==> src/rtl/seg_scan_ctrl_pkg.sv <==
// Shared definitions for the seven-segment scan/load controller.
package seg_scan_ctrl_pkg;

    // Controller states: SCAN multiplexes the display, LOAD strobes the digit registers.
    typedef enum logic {
        SCAN = 1'b0,
        LOAD = 1'b1
    } state_e;

    // Width of the digit index / register select.
    localparam int SEL_W = 3;

    // All segments off (active-low segment drive).
    localparam logic [6:0] SEG_BLANK = 7'b1111111;

    // Pattern the digit registers hold out of reset.
    localparam logic [6:0] SEG_RESET = 7'b0000001;

    // Increment an index, wrapping from 'last' back to zero.
    function automatic logic [SEL_W-1:0] wrap_inc(input logic [SEL_W-1:0] v,
                                                  input int unsigned      last);
        if (v == SEL_W'(last)) begin
            return '0;
        end
        return v + SEL_W'(1);
    endfunction

endpackage

==> src/rtl/seg_scan_ctrl_refresh_tick.sv <==
// Free-running refresh divider: one-cycle tick every REFRESH_DIV clocks.
module seg_refresh_tick
    import seg_scan_ctrl_pkg::*;
#(
    parameter int REFRESH_DIV = 50000
) (
    input  logic clk,
    input  logic rst,
    output logic tick
);

    localparam int              CNT_W    = (REFRESH_DIV > 1) ? $clog2(REFRESH_DIV) : 1;
    localparam logic [CNT_W-1:0] CNT_LAST = CNT_W'(REFRESH_DIV - 1);

    logic [CNT_W-1:0] cnt_q;
    logic [CNT_W-1:0] cnt_d;

    // Tick on the terminal count; the counter wraps on the same edge.
    assign tick = (cnt_q == CNT_LAST);

    // Next count: wrap to zero after the terminal value.
    always_comb begin
        cnt_d = tick ? '0 : cnt_q + CNT_W'(1);
    end

    // Counter register.
    always_ff @(posedge clk or negedge rst) begin
        if (!rst) begin
            cnt_q <= '0;
        end else begin
            cnt_q <= cnt_d;
        end
    end

endmodule

==> src/rtl/seg_scan_ctrl.sv <==
// Seven-segment controller: after each multiplier result it walks the digit
// register select with a load strobe, otherwise it time-multiplexes the
// captured digit patterns onto a shared segment bus with active-low anodes.
module seg_scan_ctrl
    import seg_scan_ctrl_pkg::*;
#(
    parameter int NUM_DIGITS  = 5,
    parameter int REFRESH_DIV = 50000
) (
    input  logic                    clk,
    input  logic                    rst,
    input  logic                    mul_done,
    input  logic [7*NUM_DIGITS-1:0] seg_data_in,
    output logic [SEL_W-1:0]        seg_mux_sel,
    output logic                    done,
    output logic                    busy,
    output logic [NUM_DIGITS-1:0]   an,
    output logic [6:0]              seg_out
);

    localparam logic [SEL_W-1:0] LAST_SEL = SEL_W'(NUM_DIGITS - 1);

    state_e                  state_q, state_d;
    logic                    pending_q, pending_d;
    logic [SEL_W-1:0]        sel_q, sel_d;
    logic                    done_q, done_d;
    logic [SEL_W-1:0]        scan_idx_q, scan_idx_d;
    logic [NUM_DIGITS-1:0]   an_q, an_d;
    logic [6:0]              seg_q, seg_d;

    logic                    tick;
    logic [NUM_DIGITS-1:0]   scan_an;
    logic [6:0]              scan_seg;

    seg_refresh_tick #(
        .REFRESH_DIV (REFRESH_DIV)
    ) u_refresh (
        .clk  (clk),
        .rst  (rst),
        .tick (tick)
    );

    // Scan index advances on every refresh tick, independent of LOAD.
    always_comb begin
        scan_idx_d = tick ? wrap_inc(scan_idx_q, NUM_DIGITS - 1) : scan_idx_q;
    end

    // Select the anode and segment slice for the current scan index.
    always_comb begin
        scan_an  = '1;
        scan_seg = SEG_BLANK;
        for (int k = 0; k < NUM_DIGITS; k++) begin
            if (scan_idx_q == SEL_W'(k)) begin
                scan_an[k] = 1'b0;
                scan_seg   = seg_data_in[7*k +: 7];
            end
        end
    end

    // FSM state register.
    always_ff @(posedge clk or negedge rst) begin
        if (!rst) begin
            state_q <= SCAN;
        end else begin
            state_q <= state_d;
        end
    end

    // FSM next state: a result (or a queued one) starts LOAD; LOAD ends after the last digit.
    always_comb begin
        state_d = state_q;
        case (state_q)
            SCAN: begin
                if (mul_done || pending_q) begin
                    state_d = LOAD;
                end
            end
            LOAD: begin
                if (sel_q == LAST_SEL) begin
                    state_d = SCAN;
                end
            end
            default: state_d = SCAN;
        endcase
    end

    // FSM outputs: strobe/select sequencing, pending capture and blanked display in LOAD.
    always_comb begin
        sel_d     = sel_q;
        done_d    = 1'b0;
        pending_d = pending_q;
        an_d      = scan_an;
        seg_d     = scan_seg;

        // Outputs are registered, so they are derived from the state being entered.
        if (state_d == LOAD) begin
            done_d = 1'b1;
            an_d   = '1;
            seg_d  = SEG_BLANK;
        end

        case (state_q)
            SCAN: begin
                if (state_d == LOAD) begin
                    sel_d     = '0;
                    pending_d = 1'b0;
                end
            end
            LOAD: begin
                // Any number of results during LOAD collapse into one reload.
                pending_d = pending_q | mul_done;
                if (state_d == LOAD) begin
                    sel_d = sel_q + SEL_W'(1);
                end
            end
            default: begin
                sel_d     = '0;
                pending_d = 1'b0;
            end
        endcase
    end

    // Control and display registers.
    always_ff @(posedge clk or negedge rst) begin
        if (!rst) begin
            pending_q  <= 1'b0;
            sel_q      <= '0;
            done_q     <= 1'b0;
            scan_idx_q <= '0;
            an_q       <= '1;
            seg_q      <= SEG_BLANK;
        end else begin
            pending_q  <= pending_d;
            sel_q      <= sel_d;
            done_q     <= done_d;
            scan_idx_q <= scan_idx_d;
            an_q       <= an_d;
            seg_q      <= seg_d;
        end
    end

    assign seg_mux_sel = sel_q;
    assign done        = done_q;
    assign busy        = (state_q == LOAD);
    assign an          = an_q;
    assign seg_out     = seg_q;

endmodule

==> config.mk <==
export PLATFORM = asap7
export DESIGN_NAME = seg_scan_ctrl
export DESIGN_NICKNAME = d
export VERILOG_FILES = /design/src/rtl/seg_scan_ctrl_pkg.sv /design/src/rtl/seg_scan_ctrl_refresh_tick.sv /design/src/rtl/seg_scan_ctrl.sv
export SDC_FILE = /design/constraint.sdc
export NUM_CORES = 1
export LEC_CHECK = 0
export ABC_AREA = 1
export BUFFER_PORTS_ARGS = -buffer_cell BUFx2_ASAP7_75t_R
export CORE_ASPECT_RATIO = 2
export CORE_MARGIN = 0.75
export CORE_UTILIZATION = 25
export CORNER = BC
export DETAILED_ROUTE_END_ITERATION = 12
export REMOVE_ABC_BUFFERS = 1
export SLEW_MARGIN = 20
export SYNTH_ARGS = -nofsm -noshare
export SYNTH_HDL_FRONTEND = slang
export SYNTH_HIERARCHICAL = 1
export SYNTH_MINIMUM_KEEP_SIZE = 0
export SYNTH_SLANG_ARGS = --single-unit
==> constraint.sdc <==
# times in ps, capacitances in fF
create_clock -name clk -period 290 [get_ports clk]
set_input_delay 14.5 -clock clk [delete_from_list [all_inputs] [get_ports clk]]
set_output_delay 14.5 -clock clk [all_outputs]
set_load 2 [all_outputs]
==> results of run 1 <==
state kept, by name, indices dropped and copies added, names as in the netlist:
name	cells
scan_idx_q	3
u_refresh/cnt_q	16
an	5
seg_out	7
pending_q	1
seg_mux_sel	3
done	1
critical path: cells and delay by family, from the launching register on:
family / cells / cell delay (ps)
flip-flops: 1 / 81
buffers and inverters: 2 / 29
AND/OR/NAND/NOR: 2 / 70
AO/OA/AOI/OAI: 2 / 18
Yosys cell counts:
| master | instances |
|---|---|
| AND2x4 | 1 |
| NAND2x2 | 7 |
| XNOR2x2 | 4 |
| NOR2x1 | 25 |
| NAND3x2 | 1 |
| XOR2x1 | 3 |
| INVx2 | 4 |
| NOR2x2 | 11 |
| OR3x1 | 3 |
| DFFASRHQNx1 | 36 |
| AOI21x1 | 12 |
| NOR3x1 | 1 |
| AND3x4 | 1 |
| OA21x2 | 2 |
| BUFx12f | 1 |
| XOR2x2 | 5 |
| BUFx4f | 1 |
| TIEHIx1 | 2 |
| INVx3 | 2 |
| OAI21x1 | 20 |
| NAND2x1 | 27 |
| AO21x1 | 5 |
| NOR3x2 | 1 |
| AO21x2 | 1 |
| AOI211x1 | 1 |
| INVx1 | 50 |
| NAND3x1 | 23 |
| AND4x2 | 8 |
| BUFx2 | 1 |
| AND3x1 | 3 |
| BUFx3 | 1 |
| BUFx6f | 8 |
| AND2x2 | 4 |
per-stage QoR:
stage | setup slack (ps) | cell area [um2] | util | total power, mW
after floorplan | 76.1 | 38.2 | - | 0.302
after global placement | 96.7 | 45.9 | 0.304 | 0.351
after detailed placement | 91.9 | 45.9 | 0.304 | 0.353
after CTS | 75.0 | 49.1 | 0.325 | 0.503
after global routing | 68.8 | 49.1 | 0.325 | 0.516
final | 75.0 | 49.1 | 0.325 | 0.498
report_power, final:
part,internal [mW],leakage (nW),switching (mW)
Combinational,0.0759,20.1,0.0894
Clock,0.0684,0.723,0.0688
Sequential,0.172,4.16,0.0225
Total,0.317,25.0,0.181
layer usage:
layer  vias up  part of all wire
M2        1375              0.31
M6           0                 0
M7           -                 0
M1        1034                 -
M4          45             0.043
M3          98              0.58
M5           0             0.062
what timing repair did:
item / 4_1_cts / 5_1_grt
endpoints found under the setup margin: 0 / 0
endpoints found under the hold margin: 22 / 0
gates resized for setup: 0 / 0
hold buffers: 31 / 0
layout make-up:
class / instances / area (um2) / area share
clock buffer: 6 / 0.744 / 0.0151
clock inverter: 2 / 0.160 / 0.00327
inverter: 56 / 2.57 / 0.0523
multi-input combinational: 169 / 20.4 / 0.415
sequential: 36 / 13.6 / 0.278
tap: 128 / 3.73 / 0.0760
tie: 36 / 1.57 / 0.0321
timing repair buffer: 86 / 6.28 / 0.128
cell families after synthesis:
group,after synthesis,share of synthesized area
xor+xnor,12,0.0513
flops,36,0.355
compound gates,41,0.121
buf+inv,68,0.111
simple gates,116,0.359
other cells,2,0.00228
final timing paths:
check	slack [ps]	cells after the start	end
setup / recovery	75	6	seg_out[2]
hold / removal	1	2	u_refresh/cnt_q[12]
setup reg to reg	75	6	seg_out[2]
hold reg to reg	39	0	u_refresh/cnt_q[0]
max in group asynchronous	217	2	seg_out[4]
min in group clk	6	5	seg_out[3]
==> summary.md, run 1 <==
| Metric | Value |
|---|---|
| Status | `finished, final reports clean` |
| Most common cell after layout, fill and taps aside | `BUFx2` |
| RSZ-0062 raised after global routing | `no` |
| TritonCTS clock tree | `built` |
| Most frequent cells in the layout | `BUFx2 (85), INVx1 (50), DFFASRHQNx1 (36), TIEHIx1 (36), NAND2x1 (27)` |
| Crit path largest cell delay | `81 ps` |
| GR Util M3 | `0.114` |
| Synth top area share | `0.355` |
| Synth Instances | `275` |
| Row count | `64` |
| CP Launch Type | `register` |
| Buffer depth of the longest clock path | `2` |
| Syn Area/Cell | `0.140 um2` |
| Critical-path cell with the highest stage delay | `DFFASRHQNx1` |
| Diode count | `0` |
| Final HPWL DP | `570 um` |
| M2 Use GR | `0.0788` |
| Finished Layout Cells | `519` |
| Post-synthesis cell type count | `33` |
| Synth warn | `33` |
| Peak supply drop | `2720 uV` |
| Largest net degree at the start of global routing | `37` |
| Ports | `55` |
| Die X | `10.3 um` |
| Fraction of layout cells with a size suffix above 1 | `0.373` |
| RR Startpoint | `scan_idx_q[2]` |
| Area Growth Syn to Fin | `27.9%` |
| Final nets | `428` |
| # fillers | `763` |
| Routed M2 length | `228 um` |
| Worst-margin pin slew | `158 ps` |
| Worst setup EP type | `register` |
| Max_cap viols | `0` |
| Routed wire per std cell | `1.40 um` |
| Crit path time final | `215 ps` |
| Area leader, netlist | `DFFASRHQNx1` |
| Vias post-DR | `2552` |
| # clock sinks | `36` |
| TNS Setup | `0 ps` |
| DRT antenna net count | `0` |
| Routed length on M4 | `31 um` |
| M4 Usage GRT | `0.00831` |
| Number of buffers added for setup after CTS | `0` |
| CTS clk-pin slew, worst paths | `18 ps` |
| Final WL | `726 um` |
| Peak fanout along the critical path | `12` |
| Worst min path class | `in2async` |
| Routability congestion estimate | `0.561` |
| FF+latch count, synth | `36` |
| H-Tree Depth | `2` |
| Post-route clock period utilization | `0.741` |
| Critical Path RT | `319 ps` |
| Core box area | `151 um2` |
| Setup violators final | `0` |
| Pwr Density | `10100 nW/um2` |
| Via density | `4.92` |
| Main area contributors after synthesis | `DFFASRHQNx1 (36%), NAND3x1 (9.6%), NAND2x1 (6.2%)` |
| Tot GR Track Use | `0.0477` |
| DR iter-0 viols | `37` |
| Die height | `19.0 um` |
| Slew Viols, Final | `0` |
| Drt drc | `0` |
| Dpl cells | `480` |
| FMAX | `4.65 GHz` |
| Crit-path cells | `AND3x1 > NAND2x1 > OAI21x1 > BUFx2 > OAI21x1 > BUFx2` |
| Clock Latency Late Sink | `42 ps` |
| Initial cell density of the core | `0.254` |
| Worst setup path startpoint | `scan_idx_q[2]` |
| Root buffer cell | `BUFx4` |
| Port bufs | `54` |
| Crit path kind | `reg2reg` |
| Max Clock Skew | `2.39 ps` |
| Cell area after synthesis | `38.4 um2` |
| Gr ovfl total | `0` |
| Count of final hold-check violations | `0` |
| Worst hold slack | `1.04 ps` |
| M3 routed WL | `420 um` |
| Worst slew margin | `0.507` |
| Vias in the first global route | `2727` |
| Die area | `195 um2` |
| Critical Path AT | `244 ps` |
| Most Crowded Layer GR | `M3` |
| 1st-pass router iterations | `2` |
| Leak | `25.0 nW` |
| Seq/Total Area, Yosys | `0.355` |
| First-pass GRT wire length | `1200 um` |
| TritonCTS buffer count | `5` |
Power figures use the tool's default switching activity.
==> run 2, diff against run 1 <==
==> constraint.sdc (replaced) <==
# times in ps, capacitances in fF
create_clock -name clk -period 190 [get_ports clk]
set_input_delay 9.5 -clock clk [delete_from_list [all_inputs] [get_ports clk]]
set_output_delay 9.5 -clock clk [all_outputs]
set_load 2 [all_outputs]
==> summary.md, run 2 (synthesis results as in run 1) <==
| Metric | Value |
|---|---|
| Status | `finished, final reports clean (unchanged)` |
| Crit path largest cell delay | `45 ps (was 81 ps)` |
| Largest net degree at the start of global routing | `19 (was 37)` |
| Post-route clock period utilization | `0.954 (was 0.741)` |
| Ports | `55 (unchanged)` |
| Final instance area | `51.8 um2 (was 49.1 um2)` |
| FMAX | `5.51 GHz (was 4.65 GHz)` |
| Worst min path class | `in2async (unchanged)` |
| Leak | `28.2 nW (was 25.0 nW)` |
| TritonCTS clock tree | `built (unchanged)` |
| Max Clock Skew | `2.38 ps (was 2.39 ps)` |
| Crit path time final | `181 ps (was 215 ps)` |
| Dpl cells | `498 (was 480)` |
| Area of the multi-input gates | `20.4 um2 (about the same)` |
| DRT antenna net count | `0 (unchanged)` |
| Crit-path cells | `NOR2x1 > INVx1 > NOR2x1 > NAND2x1 > NOR2x2 > INVx1 > OR3x1 > OA21x2 (was AND3x1 > NAND2x1 > OAI21x1 > BUFx2 > OAI21x1 > BUFx2)` |
| Seq. cell area | `13.6 um2 (unchanged)` |
| Crit path kind | `reg2reg (unchanged)` |
| Final HPWL DP | `619 um (was 570 um)` |
| Cell Area, Placed | `47.6 um2 (was 45.9 um2)` |
| Peak fanout along the critical path | `5 (was 12)` |
| Via density | `4.94 (was 4.92)` |
| Most frequent cells in the layout | `BUFx2 (99), INVx1 (50), DFFASRHQNx1 (36), TIEHIx1 (36), NAND2x1 (27) (was BUFx2 (85), INVx1 (50), DFFASRHQNx1 (36), TIEHIx1 (36), NAND2x1 (27))` |
| Clock Latency Late Sink | `42 ps (about the same)` |
| # clock sinks | `36 (unchanged)` |
| Count of final hold-check violations | `0 (unchanged)` |
| Row count | `64 (unchanged)` |
| Core box area | `151 um2 (unchanged)` |
| Pwr Density | `15000 nW/um2 (was 10100 nW/um2)` |
| Max_cap viols | `0 (unchanged)` |
| Area Growth Syn to Fin | `34.8% (was 27.9%)` |
| DR iter-0 viols | `51 (was 37)` |
| Vias in the first global route | `2904 (was 2727)` |
| Number of buffers added for setup after CTS | `0 (unchanged)` |
| 1st-pass router iterations | `2 (unchanged)` |
| Diode count | `0 (unchanged)` |
| CTS clk-pin slew, worst paths | `17 ps (was 18 ps)` |
| Worst-margin pin slew | `94.3 ps (was 158 ps)` |
| Critical Path RT | `220 ps (was 319 ps)` |
| Vias post-DR | `2721 (was 2552)` |
| WP buf/inv | `2 (unchanged)` |
| Final nets | `460 (was 428)` |
| CP Launch Type | `register (unchanged)` |
| Finished Layout Cells | `551 (was 519)` |
| Initial cell density of the core | `0.254 (unchanged)` |
| Die area | `195 um2 (unchanged)` |
| Root buffer cell | `BUFx4 (unchanged)` |
| Routed wire per std cell | `1.42 um (was 1.40 um)` |
| Routability congestion estimate | `0.573 (was 0.561)` |
| Tot GR Track Use | `0.0524 (was 0.0477)` |
| First-pass GRT wire length | `1300 um (was 1200 um)` |
| Buffer depth of the longest clock path | `2 (unchanged)` |
| Setup violators final | `0 (unchanged)` |
| Top reg by flops | `u_refresh/cnt_q (unchanged)` |
| Worst slew margin | `0.705 (was 0.507)` |
| Total Power | `777 uW (was 498 uW)` |
| Most common cell after layout, fill and taps aside | `BUFx2 (unchanged)` |
| Final core utilization | `0.342 (was 0.325)` |
| Die X | `10.3 um (unchanged)` |
| Critical-path cell with the highest stage delay | `DFFASRHQNx1 (unchanged)` |
| # fillers | `737 (was 763)` |
| Crit path max-delay family | `simple AND/OR/NAND/NOR gates (was flip-flops)` |
| Slew Viols, Final | `0 (unchanged)` |
| Worst setup EP type | `register (unchanged)` |
| Port bufs | `54 (unchanged)` |
| Peak supply drop | `4320 uV (was 2720 uV)` |
| H-Tree Depth | `2 (unchanged)` |
| Gr ovfl total | `0 (unchanged)` |
| Worst hold slack | `0.617 ps (was 1.04 ps)` |
| Fraction of layout cells with a size suffix above 1 | `0.423 (was 0.373)` |
| RSZ-0062 raised after global routing | `no (unchanged)` |
| Die height | `19.0 um (unchanged)` |
| TritonCTS buffer count | `5 (unchanged)` |
| Drt drc | `0 (unchanged)` |
| Final WL | `780 um (was 726 um)` |
| Critical Path AT | `211 ps (was 244 ps)` |
| Max reg flops | `16 (unchanged)` |
## run 2: changes by cell type in the layout (fill, tap and decap cells not counted), sizes merged
cell  change
BUF      +32
## run 2: routing by layer
metal | global-route usage | share of wire | wire length (um) | up-vias
M7 | 0 | 0 | 0 | -
M6 | 0 | 0 | 0 | 0
M5 | 0.0287 | 0.062 | 48 | 0
M4 | 0.00831 | 0.037 | 29 | 46
M3 | 0.128 | 0.59 | 464 | 116
M2 | 0.0862 | 0.30 | 237 | 1461
M1 | - | - | - | 1098
## run 2: worst register-to-register path, delay by kind of cell (launching register included)
kind / cells / stage delay (ps)
DFF: 1 / 45
and+or+nand+nor: 5 / 76
buffers and inverters: 2 / 32
AOI/OAI and AO/OA: 1 / 16
## run 2: what timing repair did
item,in CTS,in global routing
setup endpoints to repair,0,4
hold buffers,45,0
resized for setup,0,1
hold endpoints to repair,23,0
## run 2: worst paths after layout
| path | start | to | slack (ps) | depth (start not counted) |
|---|---|---|---|---|
| max reg2reg | u_refresh/cnt_q[9] | scan_idx_q[1] | 9 | 8 |
| min | rst | scan_idx_q[2] | 0.6 | 3 |
| max in group asynchronous | rst | u_refresh/cnt_q[2] | 137 | 4 |
| min in group clk | seg_data_in[30] | seg_out[2] | 2 | 5 |
| min reg2reg | u_refresh/cnt_q[0] | u_refresh/cnt_q[0] | 39 | 0 |
| max | u_refresh/cnt_q[9] | scan_idx_q[1] | 9 | 8 |
## run 2: stage by stage
step	TNS (ps)	setup WS [ps]
global route	0	1.31
detailed placement	0	12.4
CTS	0	2.06
floorplan	-185	-23.9
finish	0	8.67
global placement	0	14.3
## run 2: layout make-up
type | count | area share
multi-input cells | 169 | 0.394
flip-flops and latches | 36 | 0.264
repair buffers | 118 | 0.173
well taps | 128 | 0.0721
inverters | 56 | 0.0496
tie cells | 36 | 0.0304
clock buffers | 6 | 0.0144
clock inverters | 2 | 0.00310
## run 2: power breakdown
group	switching [mW]	total [mW]	internal (mW)
sequential	0.0276	0.291	0.263
combinational	0.148	0.276	0.127
clock	0.106	0.210	0.104
total	0.282	0.777	0.495
==> run 3, diff against run 2 <==
--- a/config.mk
+++ b/config.mk
@@ -9,10 +9,12 @@
 export BUFFER_PORTS_ARGS = -buffer_cell BUFx2_ASAP7_75t_R
 export CORE_ASPECT_RATIO = 2
 export CORE_MARGIN = 0.75
-export CORE_UTILIZATION = 25
+export CORE_UTILIZATION = 51
 export CORNER = BC
 export DETAILED_ROUTE_END_ITERATION = 12
+export PLACE_DENSITY = 0.78
 export REMOVE_ABC_BUFFERS = 1
+export SETUP_SLACK_MARGIN = 10.0
 export SLEW_MARGIN = 20
 export SYNTH_ARGS = -nofsm -noshare
 export SYNTH_HDL_FRONTEND = slang
==> summary.md, run 3 (synthesis results as in run 1) <==
| Metric | Value |
|---|---|
| Status | `finished, final reports clean (unchanged)` |
| Cts repair resizes | `0 (unchanged)` |
| Critical-path cell with the highest stage delay | `DFFASRHQNx1 (unchanged)` |
| First-pass GRT wire length | `1280 um (was 1300 um)` |
| Most common cell after layout, fill and taps aside | `BUFx2 (unchanged)` |
| Worst min path class | `in2reg (was in2async)` |
| # clock sinks | `36 (unchanged)` |
| Max_cap viols | `0 (unchanged)` |
| Setup violators final | `0 (unchanged)` |
| RR Startpoint | `u_refresh/cnt_q[8] (was u_refresh/cnt_q[9])` |
| Drt drc | `0 (unchanged)` |
| Vias post-DR | `2859 (was 2721)` |
| Post-route clock period utilization | `0.931 (was 0.954)` |
| Int Power | `459 uW (was 495 uW)` |
| Crit path largest cell delay | `46 ps (was 45 ps)` |
| Sequential share of power | `0.395 (was 0.374)` |
| Crit path time final | `177 ps (was 181 ps)` |
| Peak fanout along the critical path | `5 (unchanged)` |
| WP buf/inv | `2 (unchanged)` |
| Buffer depth of the longest clock path | `2 (unchanged)` |
| Row count | `45 (was 64)` |
| Final WL | `777 um (was 780 um)` |
| FMAX | `5.65 GHz (was 5.51 GHz)` |
| Routed wire per std cell | `1.47 um (was 1.42 um)` |
| Combinational cell fraction of total power | `0.364 (was 0.355)` |
| Switching Fraction | `0.378 (was 0.363)` |
| Most frequent cells in the layout | `BUFx2 (109), INVx1 (50), DFFASRHQNx1 (36), TIEHIx1 (36), NAND2x1 (27) (was BUFx2 (99), INVx1 (50), DFFASRHQNx1 (36), TIEHIx1 (36), NAND2x1 (27))` |
| Crit path kind | `reg2reg (unchanged)` |
| Vias in the first global route | `2910 (was 2904)` |
| Setup WS pre-CTS | `10.8 ps (was 12.4 ps)` |
| Worst-margin pin slew | `96.8 ps (was 94.3 ps)` |
| Hold Crit Start | `seg_data_in[32]` |
| Pwr Density | `14300 nW/um2 (was 15000 nW/um2)` |
| Max reg flops | `16 (unchanged)` |
| Root buffer cell | `BUFx4 (unchanged)` |
| Reg2reg end | `scan_idx_q[1] (unchanged)` |
| Core box area | `74.1 um2 (was 151 um2)` |
| Peak supply drop | `3980 uV (was 4320 uV)` |
| Die height | `13.8 um (was 19.0 um)` |
| Worst setup path startpoint | `u_refresh/cnt_q[8] (was u_refresh/cnt_q[9])` |
| CTS clk-pin slew, worst paths | `18 ps (was 17 ps)` |
| Post-route setup slack | `13.1 ps (was 8.67 ps)` |
| CP Launch Type | `register (unchanged)` |
| Critical Path AT | `206 ps (was 211 ps)` |
| 1st-pass router iterations | `4 (was 2)` |
| Clock Latency Late Sink | `42 ps (about the same)` |
| Worst slew margin | `0.698 (was 0.705)` |
| Worst setup EP type | `register (unchanged)` |
| NetSw | `279 uW (was 282 uW)` |
| Diode count | `0 (unchanged)` |
| Die X | `7.63 um (was 10.3 um)` |
| Count of final hold-check violations | `0 (unchanged)` |
| Setup slack, reg-to-reg | `13 ps (was 9 ps)` |
| Crit path max-delay family | `simple AND/OR/NAND/NOR gates (unchanged)` |
| Die area | `105 um2 (was 195 um2)` |
| Via density | `5.39 (was 4.94)` |
| Final nets | `477 (was 460)` |
| Top reg by flops | `u_refresh/cnt_q (unchanged)` |
| Fraction of layout cells with a size suffix above 1 | `0.443 (was 0.423)` |
| Routability congestion estimate | `0.516 (was 0.573)` |
| Port bufs | `54 (unchanged)` |
| TritonCTS buffer count | `5 (unchanged)` |
| Cell Area, Placed | `46.5 um2 (was 47.6 um2)` |
| Largest net degree at the start of global routing | `25 (was 19)` |
| Final HPWL DP | `579 um (was 619 um)` |
| TritonCTS clock tree | `built (unchanged)` |
| DRT antenna net count | `0 (unchanged)` |
| Initial cell density of the core | `0.518 (was 0.254)` |
| Area Growth Syn to Fin | `34.8% (about the same)` |
| H-Tree Depth | `2 (unchanged)` |
| WHS Path Cells | `5` |
| Dpl cells | `461 (was 498)` |
| Slew Viols, Final | `0 (unchanged)` |
| Critical Path RT | `219 ps (was 220 ps)` |
| Final instance area | `51.7 um2 (was 51.8 um2)` |
| Hold Path End | `seg_out[4]` |
| DR iter-0 viols | `32 (was 51)` |
| Max Clock Skew | `2.37 ps (was 2.38 ps)` |
| Finished Layout Cells | `530 (was 551)` |
| RSZ-0062 raised after global routing | `no (unchanged)` |
| Crit-path cells | `NOR2x1 > INVx1 > NOR2x1 > NAND2x1 > NOR2x2 > INVx1 > OR3x1 > OA21x2 (unchanged)` |
| Ports | `55 (unchanged)` |
| Clk network pwr share | `0.241 (was 0.271)` |
| Leak | `29.0 nW (was 28.2 nW)` |
| Gr ovfl total | `0 (unchanged)` |
| Tot GR Track Use | `0.0966 (was 0.0524)` |
| FF-to-FF path depth | `8 (unchanged)` |
-- run 3: worst min-delay path, delay by kind of cell --
kind / cells / cell delay, ps
buffers and inverters: 2 / 23
AO/OA/AOI/OAI: 2 / 12
AND/OR/NAND/NOR: 1 / 13
-- run 3: layer usage --
| layer | wire length [um] | track usage |
|---|---|---|
| M2 | 227 | 0.159 |
| M3 | 475 | 0.243 |
| M4 | 45 | 0.0204 |
| M5 | 29 | 0.0373 |
| M6 | 0 | 0 |
| M7 | 0 | 0 |
-- run 3: worst max path at each step --
stage               depth (start not counted)            end  slack, ps
finish                                      8  scan_idx_q[1]         13
detailed placement                          8  scan_idx_q[1]         11
global placement                            8  scan_idx_q[1]         15
global route                                8  scan_idx_q[1]         10
CTS                                         8  scan_idx_q[1]         12
floorplan                                   4     seg_out[0]        -24
-- run 3: power by group through the flow --
| stage | Sequential [mW] | Clock, mW | Combinational [mW] |
|---|---|---|---|
| 2_1_floorplan | 0.299 | 0 | 0.161 |
| 3_3_place_gp | 0.298 | 0 | 0.244 |
| 3_5_place_dp | 0.299 | 0 | 0.245 |
| 4_1_cts | 0.292 | 0.180 | 0.267 |
| 5_1_grt | 0.294 | 0.189 | 0.282 |
| 6_report | 0.292 | 0.178 | 0.269 |
-- run 3: repair_timing --
| action | in CTS | in global routing |
|---|---|---|
| endpoints found under the hold margin | 28 | 2 |
| pin swaps | 1 | 1 |
| hold buffers | 53 | 2 |
| setup endpoints to repair | 2 | 2 |
| setup buffers | 2 | 4 |
-- run 3: cell type report --
cell class / count / area (um2)
tie: 36 / 1.57
tap: 90 / 2.62
fill: 344 / 22.4
sequential: 36 / 13.6
inverter: 56 / 2.57
clock buffer: 5 / 0.510
clock inverter: 3 / 0.219
timing repair buffer: 135 / 10.2
multi-input combinational: 169 / 20.4
-- run 3: metrics by stage --
| step | setup TNS (ps) | total power, mW | hold slack [ps] | util |
|---|---|---|---|---|
| 4_1_cts | 0 | 0.739 | 0.108 | 0.691 |
| 5_1_grt | 0 | 0.765 | 1.13 | 0.698 |
| 6_report | 0 | 0.738 | 1.96 | 0.698 |
| 3_5_place_dp | 0 | 0.544 | 25.8 | 0.627 |
| 2_1_floorplan | -185 | 0.461 | -16.3 | - |
| 3_3_place_gp | 0 | 0.542 | 25.2 | 0.627 |
